[config.mk]
export PLATFORM = asap7
export DESIGN_NAME = aux_chan_en_seq_flat
export DESIGN_NICKNAME = d
export VERILOG_FILES = /design/src/rtl/aux_chan_en_seq_pkg.sv /design/src/rtl/aux_chan_en_seq_if.sv /design/src/rtl/aux_chan_en_seq_sync_pulse.sv /design/src/rtl/aux_chan_en_seq.sv /design/src/flat_wrapper.sv
export SDC_FILE = /design/constraint.sdc
export NUM_CORES = 1
export LEC_CHECK = 0
export ABC_CLOCK_PERIOD_IN_PS = 480
export BUFFER_PORTS_ARGS = -buffer_cell BUFx2_ASAP7_75t_R
export CORE_MARGIN = 0.5
export CORE_UTILIZATION = 52
export CORNER = WC
export DETAILED_ROUTE_END_ITERATION = 16
export PLACE_DENSITY = 0.78
export SLEW_MARGIN = 20
export SYNTH_ARGS = -nofsm -noshare
export SYNTH_HDL_FRONTEND = slang
export SYNTH_SLANG_ARGS = --single-unit
[constraint.sdc]
# times in ps, capacitances in fF
create_clock -name PClkxCI -period 480 [get_ports PClkxCI]
set_input_delay 24 -clock PClkxCI [delete_from_list [all_inputs] [get_ports PClkxCI]]
set_output_delay 24 -clock PClkxCI [all_outputs]
set_load 0.5 [all_outputs]
[src/rtl/aux_chan_en_seq_pkg.sv]
// rtl/aux_chan_en_seq_pkg.sv - shared state encoding and defaults for the aux channel enable sequencer
package aux_chan_en_seq_pkg;

  typedef enum logic [2:0] {
    ST_IDLE   = 3'd0,
    ST_APPLY  = 3'd1,
    ST_STEP   = 3'd2,
    ST_SETTLE = 3'd3,
    ST_DONE   = 3'd4
  } seq_state_e;

  localparam int CAL_W_DEF = 2;

endpackage

[src/rtl/aux_chan_en_seq_if.sv]
// rtl/aux_chan_en_seq_if.sv - mmap-side settings and ADC-side controls of the channel enable sequencer
interface aux_chan_en_seq_if #(
  parameter int NUM_CH   = 4,
  parameter int CAL_W    = aux_chan_en_seq_pkg::CAL_W_DEF,
  parameter int SETTLE_W = 8
);
  logic                      master_ld_mmap;
  logic [NUM_CH-1:0]         ch_en_mmap;
  logic [NUM_CH*CAL_W-1:0]   ch_calmode_mmap;
  logic [SETTLE_W-1:0]       settle_cycles;
  logic [NUM_CH-1:0]         ch_en;
  logic [NUM_CH*CAL_W-1:0]   ch_calmode;
  logic                      master_ld_pulse;
  logic                      seq_busy;
  logic                      seq_done;

  modport master (
    output master_ld_mmap, ch_en_mmap, ch_calmode_mmap, settle_cycles,
    input  ch_en, ch_calmode, master_ld_pulse, seq_busy, seq_done
  );

  modport slave (
    input  master_ld_mmap, ch_en_mmap, ch_calmode_mmap, settle_cycles,
    output ch_en, ch_calmode, master_ld_pulse, seq_busy, seq_done
  );
endinterface

[src/rtl/aux_chan_en_seq_sync_pulse.sv]
// rtl/aux_chan_en_seq_sync_pulse.sv - resyncs an async level and emits a registered 1-cycle rising-edge pulse
module aux_chan_en_seq_sync_pulse #(
  parameter int SYNC_STAGES = 2
) (
  input  logic clk,
  input  logic rst,
  input  logic async_in,
  output logic pulse
);
  logic [SYNC_STAGES-1:0] sync_q, sync_d;
  logic                   last_q, last_d;
  logic                   pulse_q, pulse_d;

  always_comb begin
    sync_d  = {sync_q[SYNC_STAGES-2:0], async_in};
    last_d  = sync_q[SYNC_STAGES-1];
    pulse_d = sync_q[SYNC_STAGES-1] & ~last_q;
  end

  always_ff @(posedge clk) begin
    if (rst) begin
      sync_q  <= '0;
      last_q  <= 1'b0;
      pulse_q <= 1'b0;
    end else begin
      sync_q  <= sync_d;
      last_q  <= last_d;
      pulse_q <= pulse_d;
    end
  end

  assign pulse = pulse_q;
endmodule

[src/rtl/aux_chan_en_seq.sv]
// rtl/aux_chan_en_seq.sv - disables dropped channels at once, then enables new ones one by one with a settle gap
module aux_chan_en_seq
  import aux_chan_en_seq_pkg::*;
#(
  parameter int              NUM_CH      = 4,
  parameter int              CAL_W       = CAL_W_DEF,
  parameter int              SETTLE_W    = 8,
  parameter int              SYNC_STAGES = 2,
  parameter logic [NUM_CH-1:0] SAFE_CHEN = '0
) (
  input logic                PClkxCI,
  input logic                PResetxRI,
  input logic                ScanTestModexTI,
  aux_chan_en_seq_if.slave   bus
);
  localparam int IDX_W = $clog2(NUM_CH + 1);

  seq_state_e              state_q, state_d;
  logic [NUM_CH-1:0]       shadow_en_q, shadow_en_d;
  logic [NUM_CH*CAL_W-1:0] shadow_cal_q, shadow_cal_d;
  logic [NUM_CH-1:0]       ch_en_q, ch_en_d;
  logic [NUM_CH*CAL_W-1:0] ch_cal_q, ch_cal_d;
  logic [IDX_W-1:0]        idx_q, idx_d;
  logic [SETTLE_W-1:0]     cnt_q, cnt_d;
  logic                    pending_q, pending_d;
  logic                    ld_pulse;
  logic [NUM_CH-1:0]       idx_onehot;
  logic                    want_en;

  aux_chan_en_seq_sync_pulse #(.SYNC_STAGES(SYNC_STAGES)) u_sync (
    .clk      (PClkxCI),
    .rst      (PResetxRI),
    .async_in (bus.master_ld_mmap),
    .pulse    (ld_pulse)
  );

  always_comb begin
    idx_onehot = '0;
    for (int i = 0; i < NUM_CH; i++) begin
      if (idx_q == IDX_W'(i)) idx_onehot[i] = 1'b1;
    end
    want_en = |(idx_onehot & shadow_en_q & ~ch_en_q);
  end

  always_comb begin
    state_d      = state_q;
    shadow_en_d  = shadow_en_q;
    shadow_cal_d = shadow_cal_q;
    ch_en_d      = ch_en_q;
    ch_cal_d     = ch_cal_q;
    idx_d        = idx_q;
    cnt_d        = cnt_q;
    pending_d    = pending_q;
    if (ScanTestModexTI) begin
      // Enable/cal registers hold so the pre-scan setting returns on exit.
      state_d   = ST_IDLE;
      pending_d = 1'b0;
      cnt_d     = '0;
    end else begin
      if (ld_pulse && state_q != ST_IDLE) pending_d = 1'b1;
      case (state_q)
        ST_IDLE: begin
          if (ld_pulse) begin
            shadow_en_d  = bus.ch_en_mmap;
            shadow_cal_d = bus.ch_calmode_mmap;
            state_d      = ST_APPLY;
          end
        end
        ST_APPLY: begin
          ch_en_d  = ch_en_q & shadow_en_q;
          ch_cal_d = shadow_cal_q;
          idx_d    = '0;
          state_d  = ST_STEP;
        end
        ST_STEP: begin
          if (idx_q == IDX_W'(NUM_CH)) begin
            state_d = ST_DONE;
          end else if (want_en) begin
            ch_en_d = ch_en_q | idx_onehot;
            if (bus.settle_cycles == '0) begin
              idx_d = idx_q + IDX_W'(1);
            end else begin
              cnt_d   = bus.settle_cycles;
              state_d = ST_SETTLE;
            end
          end else begin
            idx_d = idx_q + IDX_W'(1);
          end
        end
        ST_SETTLE: begin
          cnt_d = cnt_q - SETTLE_W'(1);
          if (cnt_q == SETTLE_W'(1)) begin
            idx_d   = idx_q + IDX_W'(1);
            state_d = ST_STEP;
          end
        end
        ST_DONE: begin
          // A load seen during this cycle counts as pending too, so it is never lost.
          if (pending_q || ld_pulse) begin
            shadow_en_d  = bus.ch_en_mmap;
            shadow_cal_d = bus.ch_calmode_mmap;
            pending_d    = 1'b0;
            state_d      = ST_APPLY;
          end else begin
            state_d = ST_IDLE;
          end
        end
        default: state_d = ST_IDLE;
      endcase
    end
  end

  always_ff @(posedge PClkxCI) begin
    if (PResetxRI) begin
      state_q      <= ST_IDLE;
      shadow_en_q  <= '0;
      shadow_cal_q <= '0;
      ch_en_q      <= '0;
      ch_cal_q     <= '0;
      idx_q        <= '0;
      cnt_q        <= '0;
      pending_q    <= 1'b0;
    end else begin
      state_q      <= state_d;
      shadow_en_q  <= shadow_en_d;
      shadow_cal_q <= shadow_cal_d;
      ch_en_q      <= ch_en_d;
      ch_cal_q     <= ch_cal_d;
      idx_q        <= idx_d;
      cnt_q        <= cnt_d;
      pending_q    <= pending_d;
    end
  end

  assign bus.ch_en           = ScanTestModexTI ? SAFE_CHEN : ch_en_q;
  assign bus.ch_calmode      = ScanTestModexTI ? '0 : ch_cal_q;
  assign bus.master_ld_pulse = ld_pulse;
  assign bus.seq_busy        = (state_q != ST_IDLE);
  assign bus.seq_done        = (state_q == ST_DONE);
endmodule

[src/flat_wrapper.sv]
// flat-port wrapper written by rule: the top's interface ports become plain ports
module aux_chan_en_seq_flat import aux_chan_en_seq_pkg::*;
#(
  parameter int              NUM_CH      = 4,
  parameter int              CAL_W       = CAL_W_DEF,
  parameter int              SETTLE_W    = 8,
  parameter int              SYNC_STAGES = 2,
  parameter logic [NUM_CH-1:0] SAFE_CHEN = '0
)
  (PClkxCI, PResetxRI, ScanTestModexTI, bus_master_ld_mmap, bus_ch_en_mmap, bus_ch_calmode_mmap, bus_settle_cycles, bus_ch_en, bus_ch_calmode, bus_master_ld_pulse, bus_seq_busy, bus_seq_done);
  aux_chan_en_seq_if #(.NUM_CH(NUM_CH), .CAL_W(CAL_W), .SETTLE_W(SETTLE_W)) bus_i ();
  input logic PClkxCI;
  input logic PResetxRI;
  input logic ScanTestModexTI;
  input wire logic [$bits(bus_i.master_ld_mmap)-1:0] bus_master_ld_mmap;
  input wire logic [$bits(bus_i.ch_en_mmap)-1:0] bus_ch_en_mmap;
  input wire logic [$bits(bus_i.ch_calmode_mmap)-1:0] bus_ch_calmode_mmap;
  input wire logic [$bits(bus_i.settle_cycles)-1:0] bus_settle_cycles;
  output wire logic [$bits(bus_i.ch_en)-1:0] bus_ch_en;
  output wire logic [$bits(bus_i.ch_calmode)-1:0] bus_ch_calmode;
  output wire logic [$bits(bus_i.master_ld_pulse)-1:0] bus_master_ld_pulse;
  output wire logic [$bits(bus_i.seq_busy)-1:0] bus_seq_busy;
  output wire logic [$bits(bus_i.seq_done)-1:0] bus_seq_done;
  assign bus_i.master_ld_mmap = bus_master_ld_mmap;
  assign bus_i.ch_en_mmap = bus_ch_en_mmap;
  assign bus_i.ch_calmode_mmap = bus_ch_calmode_mmap;
  assign bus_i.settle_cycles = bus_settle_cycles;
  assign bus_ch_en = bus_i.ch_en;
  assign bus_ch_calmode = bus_i.ch_calmode;
  assign bus_master_ld_pulse = bus_i.master_ld_pulse;
  assign bus_seq_busy = bus_i.seq_busy;
  assign bus_seq_done = bus_i.seq_done;
  aux_chan_en_seq #(.NUM_CH(NUM_CH), .CAL_W(CAL_W), .SETTLE_W(SETTLE_W), .SYNC_STAGES(SYNC_STAGES), .SAFE_CHEN(SAFE_CHEN)) u_core (.PClkxCI(PClkxCI), .PResetxRI(PResetxRI), .ScanTestModexTI(ScanTestModexTI), .bus(bus_i));
endmodule
==> results.md, run 1 <==
- Status: complete, no violations
- R2r endpoint: u_core.shadow_cal_q[5]$_SDFFE_PP0P_
- Simple-gate portion of the synthesized area: 26.26%
- #FFs+latches synth: 43
- Syn_nets: 322
- Peak VDD IR: 0.001303 V
- Share of cells above drive strength 1: 39.22%
- Worst R2R Start: u_core.state_q[0]$_SDFFE_PP0P_
- Clk_skew: 9.091 ps
- CP required: 541 ps
- Setup TNS: 0 ps
- Slew Viols, Final: 0
- DP Worst Slack: 46.17 ps
- Largest net degree at the start of global routing: 26
- Most common library cell in the layout ignoring fill and taps: BUFx2
- GRT Residual Overflow: 0
- Pwr dens: 4028 nW/µm²
- Crit Path Max Fanout: 24
- Slew HR: 35.91%
- Register area: 12.54 µm²
- Hold path start: bus_settle_cycles[3]
- Routed Antenna Nets: 0
- Syn Inst Count: 298
- Final period utilization: 93.80%
- Syn Area/Cell: 0.1207 µm²
- RSZ-0062 raised after global routing: false
- M3 WL: 315 µm
- Final net count: 357
- Slew at the pin with the worst max-slew slack: 205.1 ps
- Count of port buffers added during placement: 38
- Antenna diodes: 0
- Crit Path Class: reg2reg
- Worst Setup End Kind: register
- Via count: 2,645
- Clock Pin Slew Worst Setup and Hold Paths: 64 ps
- DRC Markers: 0
- Cts repair resizes: 0
- CTS sink cnt: 43
- Starting Density: 53.77%
- Xor/xnor share of the synthesized area: 0.4457%
- Startpoint Class: register
- Switch share: 22.40%
- Most frequent cells in the layout: 77 x BUFx2, 43 x DFFHQNx1, 30 x NAND2x1
- Final Wtd Congestion: 0.5398
- Overall global routing resource usage: 9.070%
- Main combinational cell family by area after synthesis: simple AND/OR/NAND/NOR gates
- Clock power share: 36.8%
- Area of the die: 86.83 µm²
- Mapped Area: 35.98 µm²
- Hold crit path type: in2reg
- Vias per cell: 6.713
- Area of the core: 66.92 µm²
- TritonCTS buffer count: 5
- TritonCTS clock tree: built
- R2R Setup Slk: 30 ps
- Compound-Gate Fraction of Synth Area: 25.24%
- # rows: 30
- Area of the multi-input gates: 18.69 µm²
- Post-layout min period: 450.2 ps
- Routed wire length: 619 µm
- Maxcap violations: 0
- Max Fclk: 2221 MHz
- Sequential area share after synthesis: 34.85%
- M2 wire length: 246 µm
- Hold Path End: u_core.cnt_q[3]$_SDFFE_PP0P_
- First-pass GRT wire length: 1043 µm
- Final HPWL DP: 441.2 µm
- Ports: 39
- M4 Wirelength: 37 µm
- Ys Warns: 1
- Final setup vio count: 0
- Pre-antenna DRT Iters: 3
- CP Data Arrival Time: 511 ps
- Fillers: 387
- WHS: 3.228 ps
- Adder-Cell Fraction of Synth Area: 0%
- Setup bufs post-CTS: 0
- Final core occ: 60.89%
- Worst-skew pair later-pin latency: 83 ps
- Die W: 9.318 µm
- Final Hold Fails: 0
- Root Driver: BUFx2
- Logic pwr share: 10.1%
- Register share of total power: 53.0%
- Cell Int Power: 0.1268 mW
- Final worst-path setup slack: 29.77 ps
- Initial DRC count: 43
- Die Y: 9.318 µm
- WL/cell: 1.571 µm
- Register-to-Register Path Depth: 6
- Net switching power figure: 0.03677 mW
- Yosys cell types: 32
- Area grow syn2layout: 13.25%
- # H-tree levels: 2
- Clock Tree Buf Depth: 2
- Vias in the first global route: 2,514
- Hold Path Depth: 3
- Pleak: 546.2 nW
==> flip-flops by register name, indices dropped and copies added, names as in the netlist, 2 cells and up <==
| register | count |
|---|---|
| u_core.cnt_q | 8 |
| u_core.state_q | 3 |
| u_core.u_sync.sync_q | 2 |
| u_core.ch_cal_q | 8 |
| u_core.shadow_en_q | 4 |
| u_core.idx_q | 3 |
| u_core.ch_en_q | 4 |
| u_core.shadow_cal_q | 8 |
==> logic make-up after synthesis <==
family / Yosys count
XOR/XNOR: 1
AND/OR/NAND/NOR: 103
buffers and inverters: 74
AO/OA/AOI/OAI: 77
flip-flops: 43
==> cell type report <==
type | count | area share [%]
repair buffers | 73 | 13.27
well taps | 60 | 4.293
multi-input cells | 181 | 45.87
flip-flops and latches | 43 | 30.77
inverters | 29 | 3.148
clock buffers | 8 | 2.648
==> per-stage QoR <==
| stage | area (µm²) | power [mW] | std cells |
|---|---|---|---|
| finish | 40.75 | 0.1642 | 394 |
| global route | 40.75 | 0.1681 | 394 |
| CTS | 40.61 | 0.1640 | 392 |
| detailed placement | 38.21 | 0.1050 | 366 |
| global placement | 38.21 | 0.1049 | 366 |
| floorplan | 35.98 | 0.1025 | 298 |
==> cells in the mapped netlist <==
cell | n | area, µm²
OA221x2 | 1 | 0.2333
BUFx6f | 2 | 0.2916
OR5x1 | 1 | 0.1166
OAI21x1 | 2 | 0.2333
OA211x2 | 23 | 2.683
AND4x1 | 2 | 0.2041
INVx1 | 28 | 1.225
OA21x2 | 8 | 0.8165
AO31x2 | 1 | 0.2333
OAI22x1 | 1 | 0.1458
AO21x1 | 16 | 1.400
AO32x1 | 6 | 0.6998
AOI211x1 | 4 | 0.6998
AND3x1 | 16 | 1.400
OR2x2 | 3 | 0.2624
AND5x1 | 3 | 0.3499
AND3x2 | 1 | 0.1021
XNOR2x2 | 1 | 0.1604
DFFHQNx1 | 43 | 12.54
NAND2x1 | 30 | 2.624
OR4x1 | 4 | 0.4082
NAND3x1 | 3 | 0.4811
OR3x1 | 5 | 0.4374
BUFx2 | 40 | 2.916
AO22x1 | 1 | 0.1312
AOI221x1 | 1 | 0.2041
AOI22x1 | 3 | 0.4374
AOI21x1 | 10 | 1.166
AND2x2 | 11 | 0.9623
INVx2 | 1 | 0.05832
NOR2x1 | 24 | 2.100
BUFx3 | 3 | 0.2624
==> per-layer routing <==
layer,share of wire (%),vias up,track usage (%)
M2,40,1427,21.04
M4,6.0,34,2.257
M3,51,120,18.24
M6,0,0,0
M5,3.2,0,2.643
M1,-,1064,-
M7,0,-,0
==> power groups by stage <==
| stage | combinational (mW) | clock [mW] | sequential (mW) |
|---|---|---|---|
| 3_3_place_gp | 0.0142 | 0 | 0.0906 |
| 5_1_grt | 0.0174 | 0.0634 | 0.0872 |
| 3_5_place_dp | 0.0144 | 0 | 0.0906 |
| 4_1_cts | 0.0163 | 0.0607 | 0.0870 |
| 6_report | 0.0166 | 0.0605 | 0.0870 |
| 2_1_floorplan | 0.0122 | 0 | 0.0903 |
==> worst max-delay path by stage <==
stage,startpoint,endpoint,slack (ps)
after floorplan,u_core.idx_q[1]$_SDFFE_PP0P_,u_core.cnt_q[6]$_SDFFE_PP0P_,14
after global placement,u_core.state_q[0]$_SDFFE_PP0P_,u_core.shadow_cal_q[6]$_SDFFE_PP0P_,52
after detailed placement,u_core.idx_q[1]$_SDFFE_PP0P_,u_core.cnt_q[0]$_SDFFE_PP0P_,46
after CTS,u_core.state_q[0]$_SDFFE_PP0P_,u_core.shadow_cal_q[5]$_SDFFE_PP0P_,36
after global routing,u_core.idx_q[1]$_SDFFE_PP0P_,u_core.cnt_q[1]$_SDFFE_PP0P_,17
final,u_core.state_q[0]$_SDFFE_PP0P_,u_core.shadow_cal_q[5]$_SDFFE_PP0P_,30
==> critical path, stage by stage, from the launching register on <==
cell and delay (ps):
DFFHQNx1 145, AND3x1 50, AND2x2 34, OR4x1 61, BUFx3 62, NAND2x1 28, OA211x2 42
==> timing repair <==
item / in CTS / in global routing
endpoints found under the setup margin: 0 / 0
hold buffers: 18 / 2
hold endpoints to repair: 20 / 2
No activity file was read; power rests on OpenSTA's default activity.
==> run 2, diff against run 1 <==
- PLACE_DENSITY: 0.78 -> default
- PLACE_DENSITY_LB_ADDON: default -> 0.25
==> run 2 against run 1 <==
Hold slack lost 0.18 ps; first-iteration DRC count fell by 28%; sequential share of layout area increased by 0.51 points; clock power down 23%; critical path depth is 1 higher; cell count down 1.3%; maximum frequency about the same; critical endpoint is now u_core.cnt_q[4]$_SDFFE_PP0P_; highest routed layer unchanged.
==> results.md, run 2 (synthesis gave the netlist of run 1 again) <==
- DRC Markers: 0
- Peak VDD IR: 0.001410 V
- Slew at the pin with the worst max-slew slack: 218.4 ps
- Clock power share: 31.2%
- Critical-path cell list: INVx1, AND5x1, OR4x1, AO21x1, BUFx6f, AND2x2, AO32x1
- Final Hold Fails: 0
- TritonCTS clock tree: built
- Root Driver: BUFx2
- Vias per cell: 6.635
- Maxcap violations: 0
- WL/cell: 1.519 µm
- Status: complete, no violations
- Area of the core: 66.92 µm²
- Net switching power figure: 0.03703 mW
- Crit path buf inv count: 2
- Most frequent cells in the layout: 70 x BUFx2, 43 x DFFHQNx1, 30 x NAND2x1
- Share of cells above drive strength 1: 38.30%
- Max incr delay on CP: 105 ps
- Post-layout min period: 450.7 ps
- Final Wtd Congestion: 0.5314
- R2R Setup Slk: 29 ps
- GRT Residual Overflow: 0
- Slew Viols, Final: 0
- Crit Path Class: reg2reg
- Setup bufs post-CTS: 0
- Hold Path Depth: 3
- R2r endpoint: u_core.cnt_q[4]$_SDFFE_PP0P_
- Final period utilization: 93.89%
- Slew HR: 31.74%
- Via count: 2,581
- Area of the multi-input gates: 18.69 µm²
- Antenna diodes: 0
- Die Y: 9.318 µm
- Max Fclk: 2219 MHz
- CTS sink cnt: 43
- TritonCTS buffer count: 5
- Hold crit path type: in2reg
- # rows: 30
- Switch share: 24.68%
- Register share of total power: 57.9%
- Worst Setup End Kind: register
- Die W: 9.318 µm
- Worst R2R Start: u_core.idx_q[1]$_SDFFE_PP0P_
- Final net count: 352
- Vias in the first global route: 2,469
- Area grow syn2layout: 11.39%
- Most common library cell in the layout ignoring fill and taps: BUFx2
- Fillers: 374
- # H-tree levels: 2
- Clock Pin Slew Worst Setup and Hold Paths: 65 ps
- Starting Density: 53.77%
- Crit Path Max Fanout: 9
- Register-to-Register Path Depth: 7
- CP Data Arrival Time: 513 ps
- Final setup vio count: 0
- Ports: 39
- M2 wire length: 241 µm
- Top Family by Delay on Critical Path: simple AND/OR/NAND/NOR gates
- Pre-antenna DRT Iters: 4
- Overall global routing resource usage: 8.692%
- Final HPWL DP: 433.5 µm
- RSZ-0062 raised after global routing: false
- Routed wire length: 591 µm
- M3 WL: 297 µm
- M4 Wirelength: 34 µm
- Crit-path slowest cell: DFFHQNx1
- Cell Int Power: 0.1125 mW
- Clk_skew: 9.142 ps
- Routed Antenna Nets: 0
- First-pass GRT wire length: 992 µm
- Placed Area: 38.08 µm²
- Area of the die: 86.83 µm²
- WHS: 3.045 ps
- Final design area excluding fillers: 40.08 µm²
- Logic pwr share: 10.9%
- Largest registers: u_core.ch_cal_q (8), u_core.cnt_q (8), u_core.shadow_cal_q (8)
- Clock Tree Buf Depth: 2
- Post-Layout Cell Count: 389
- Hold path start: bus_settle_cycles[4]
- Startpoint Class: register
- Initial DRC count: 31
- Hold Path End: u_core.cnt_q[4]$_SDFFE_PP0P_
- CP required: 542 ps
- Register area: 12.54 µm²
- WP depth: 7
- Pleak: 531.9 nW
- Placed Cells: 364
- Setup TNS: 0 ps
- Worst-skew pair later-pin latency: 83 ps
- Largest net degree at the start of global routing: 26
- Pwr dens: 3744 nW/µm²
- Count of port buffers added during placement: 38
==> run 2: worst register-to-register path: stages, from the launching register on <==
cell,delay [ps]
DFFHQNx1,105
INVx1,40
AND5x1,66
OR4x1,43
AO21x1,54
BUFx6f,44
AND2x2,39
AO32x1,38
==> run 2: power by group through the flow <==
stage | clock, mW | sequential [mW] | combinational, mW
after detailed placement | 0 | 0.0905 | 0.0146
after floorplan | 0 | 0.0903 | 0.0122
after global placement | 0 | 0.0905 | 0.0145
final | 0.0468 | 0.0869 | 0.0164
after CTS | 0.0470 | 0.0869 | 0.0164
after global routing | 0.0487 | 0.0871 | 0.0173
==> run 2: worst max-delay path by stage <==
| stage | slack [ps] | to | start |
|---|---|---|---|
| global placement | 53 | u_core.cnt_q[1]$_SDFFE_PP0P_ | u_core.idx_q[1]$_SDFFE_PP0P_ |
| global route | 14 | u_core.cnt_q[4]$_SDFFE_PP0P_ | u_core.idx_q[1]$_SDFFE_PP0P_ |
| finish | 29 | u_core.cnt_q[4]$_SDFFE_PP0P_ | u_core.idx_q[1]$_SDFFE_PP0P_ |
| detailed placement | 44 | u_core.cnt_q[4]$_SDFFE_PP0P_ | u_core.idx_q[1]$_SDFFE_PP0P_ |
| CTS | 31 | u_core.cnt_q[4]$_SDFFE_PP0P_ | u_core.idx_q[1]$_SDFFE_PP0P_ |
| floorplan | 14 | u_core.cnt_q[6]$_SDFFE_PP0P_ | u_core.idx_q[1]$_SDFFE_PP0P_ |
==> run 2: stage by stage <==
step | setup slack (ps) | util, % | power [mW]
finish | 29.33 | 59.89 | 0.1500
global route | 14.20 | 59.89 | 0.1530
CTS | 31.34 | 59.89 | 0.1503
detailed placement | 44.36 | 56.91 | 0.1051
global placement | 52.60 | 56.91 | 0.1050
floorplan | 13.53 | - | 0.1025
==> run 2: what timing repair did <==
item	in CTS	in global routing
hold buffers	17	0
endpoints found under the hold margin	20	0
resized for setup	0	0
==> run 2: area by class of cell <==
cell class | instances | area share (%)
Multi-Input combinational cell | 181 | 46.64
Sequential cell | 43 | 31.28
Timing Repair Buffer | 68 | 12.62
Tap cell | 60 | 4.365
Inverter | 29 | 3.201
Clock buffer | 7 | 1.710
Clock inverter | 1 | 0.1819
==> run 2: metal layers <==
metal | track usage [%] | share of wire (%) | vias up
M1 | - | - | 1054
M2 | 19.54 | 41 | 1377
M3 | 18.06 | 50 | 117
M4 | 2.351 | 5.8 | 33
M5 | 2.252 | 3.0 | 0
M6 | 0 | 0 | 0
M7 | 0 | 0 | -
==> run 3, diff against run 2 <==
- BUFFER_PORTS_ARGS: -buffer_cell BUFx2_ASAP7_75t_R -> -buffer_cell BUFx3_ASAP7_75t_R
- CORE_UTILIZATION: 52 -> 37
==> run 3 against run 2 <==
Global-route usage down 2.0 points; maximum frequency down 0.53%; critical path depth is the same; clock skew fell by 0.60 ps; power grew 11%; cell count increased by 8.2%; worst setup slack worse by 2.4 ps; die area up 36%; sequential power about the same; clock power increased by 30%; routed wire length grew 9.8%; hold slack better by 8.8 ps; highest routed layer unchanged.
==> results.md, run 3 (synthesis gave the netlist of run 1 again) <==
- Clk_skew: 8.537 ps
- Via count: 2,585
- Startpoint Class: register
- Pleak: 585.0 nW
- Count of port buffers added during placement: 38
- Vias in the first global route: 2,497
- Starting Density: 37.88%
- Max Fclk: 2207 MHz
- Clock Tree Buf Depth: 2
- Hold Path Depth: 4
- Final net count: 372
- Final setup vio count: 0
- Post-layout min period: 453.1 ps
- Die Y: 10.86 µm
- Overall global routing resource usage: 6.715%
- GRT Residual Overflow: 0
- CP required: 543 ps
- Slew at the pin with the worst max-slew slack: 215.2 ps
- Setup TNS: 0 ps
- Largest registers: u_core.ch_cal_q (8), u_core.cnt_q (8), u_core.shadow_cal_q (8)
- Die W: 10.86 µm
- Routed wire length: 649 µm
- Crit Path Max Fanout: 7
- Fillers: 510
- Routed Antenna Nets: 0
- Share of cells above drive strength 1: 42.12%
- Clock Pin Slew Worst Setup and Hold Paths: 59 ps
- Final Hold Fails: 0
- Peak VDD IR: 0.001080 V
- Pwr dens: 3908 nW/µm²
- Largest net degree at the start of global routing: 26
- RSZ-0062 raised after global routing: false
- Area of the core: 95.00 µm²
- R2R Setup Slk: 27 ps
- Area grow syn2layout: 18.64%
- TritonCTS buffer count: 5
- Slew HR: 32.73%
- Root Driver: BUFx2
- Initial DRC count: 48
- Vias per cell: 6.140
- Hold Path End: u_core.u_sync.sync_q[0]$_SDFF_PP0_
- Maxcap violations: 0
- Register-to-Register Path Depth: 7
- CP Data Arrival Time: 517 ps
- Total power: 0.1669 mW
- DRC Markers: 0
- WL/cell: 1.542 µm
- Most frequent cells in the layout: 55 x BUFx2, 43 x DFFHQNx1, 39 x BUFx3
- Hold path start: bus_master_ld_mmap
- R2r endpoint: u_core.cnt_q[0]$_SDFFE_PP0P_
- Pre-antenna DRT Iters: 4
- Hold crit path type: in2reg
- Ports: 39
- Final period utilization: 94.39%
- Slew Viols, Final: 0
- Status: complete, no violations
- Antenna diodes: 0
- CTS sink cnt: 43
- Most common library cell in the layout ignoring fill and taps: BUFx2
- # rows: 36
- Final HPWL DP: 464.5 µm
- Final Wtd Congestion: 0.5149
- Worst-skew pair later-pin latency: 83 ps
- # H-tree levels: 2
- TritonCTS clock tree: built
- First-pass GRT wire length: 1065 µm
- Crit Path Class: reg2reg
- Worst Setup End Kind: register
- Worst R2R Start: u_core.idx_q[1]$_SDFFE_PP0P_
- Area of the die: 118.0 µm²
[run 3: worst max-delay path by stage]
stage                                   endpoint  slack (ps)                         start  cells past startpoint
finish              u_core.cnt_q[0]$_SDFFE_PP0P_          27  u_core.idx_q[1]$_SDFFE_PP0P_                      7
global route        u_core.cnt_q[0]$_SDFFE_PP0P_           9  u_core.idx_q[1]$_SDFFE_PP0P_                      7
CTS                 u_core.cnt_q[2]$_SDFFE_PP0P_          19  u_core.idx_q[1]$_SDFFE_PP0P_                      7
detailed placement  u_core.cnt_q[2]$_SDFFE_PP0P_          28  u_core.idx_q[1]$_SDFFE_PP0P_                      7
global placement    u_core.cnt_q[0]$_SDFFE_PP0P_          36  u_core.idx_q[2]$_SDFFE_PP0P_                      7
floorplan           u_core.cnt_q[6]$_SDFFE_PP0P_          14  u_core.idx_q[1]$_SDFFE_PP0P_                      7
[run 3: critical path, stage by stage, from the launching register on]
cell and delay [ps]:
DFFHQNx1 103, INVx1 36, AND5x1 47, OR4x1 76
AO21x2 60, BUFx2 45, NAND3x1 24, OA211x2 42
[run 3: final cells by class]
type,instances,area [µm²],area share [%]
Multi-Input combinational cell,181,18.71,43.82
Sequential cell,43,12.54,29.37
Timing Repair Buffer,88,6.984,16.36
Tap cell,72,2.100,4.918
Inverter,29,1.283,3.005
Clock buffer,8,1.079,2.527
[run 3: power by group]
part / internal (mW) / leakage (nW) / switching (mW)
clock network: 0.0331 / 19.8 / 0.0275
registers: 0.0854 / 109 / 0.00134
logic: 0.0104 / 456 / 0.00843
[run 3: repair_timing]
action                     4_1_cts  5_1_grt
setup buffers                    0        0
setup endpoints to repair        0        2
hold buffers                    20       14
hold endpoints to repair        25       14
gates resized for setup          0        1
[run 3: through the flow]
stage | utilization [%] | instance area, µm² | cells | setup slack, ps | hold slack (ps)
floorplan | - | 35.98 | 298 | 13.53 | 33.63
global placement | 41.18 | 39.12 | 379 | 35.82 | 57.25
detailed placement | 41.18 | 39.12 | 379 | 27.98 | 57.40
CTS | 43.85 | 41.66 | 407 | 18.81 | 0.1009
global route | 44.94 | 42.69 | 421 | 8.665 | 3.919
finish | 44.94 | 42.69 | 421 | 26.91 | 11.84
[run 3: metal layers]
layer / vias to the layer above / wire length (µm) / GRT usage (%)
M1: 1094 / - / -
M2: 1360 / 266 / 14.73
M3: 102 / 326 / 14.06
M4: 29 / 38 / 1.877
M5: 0 / 16 / 1.838
M6: 0 / 0 / 0
M7: - / 0 / 0
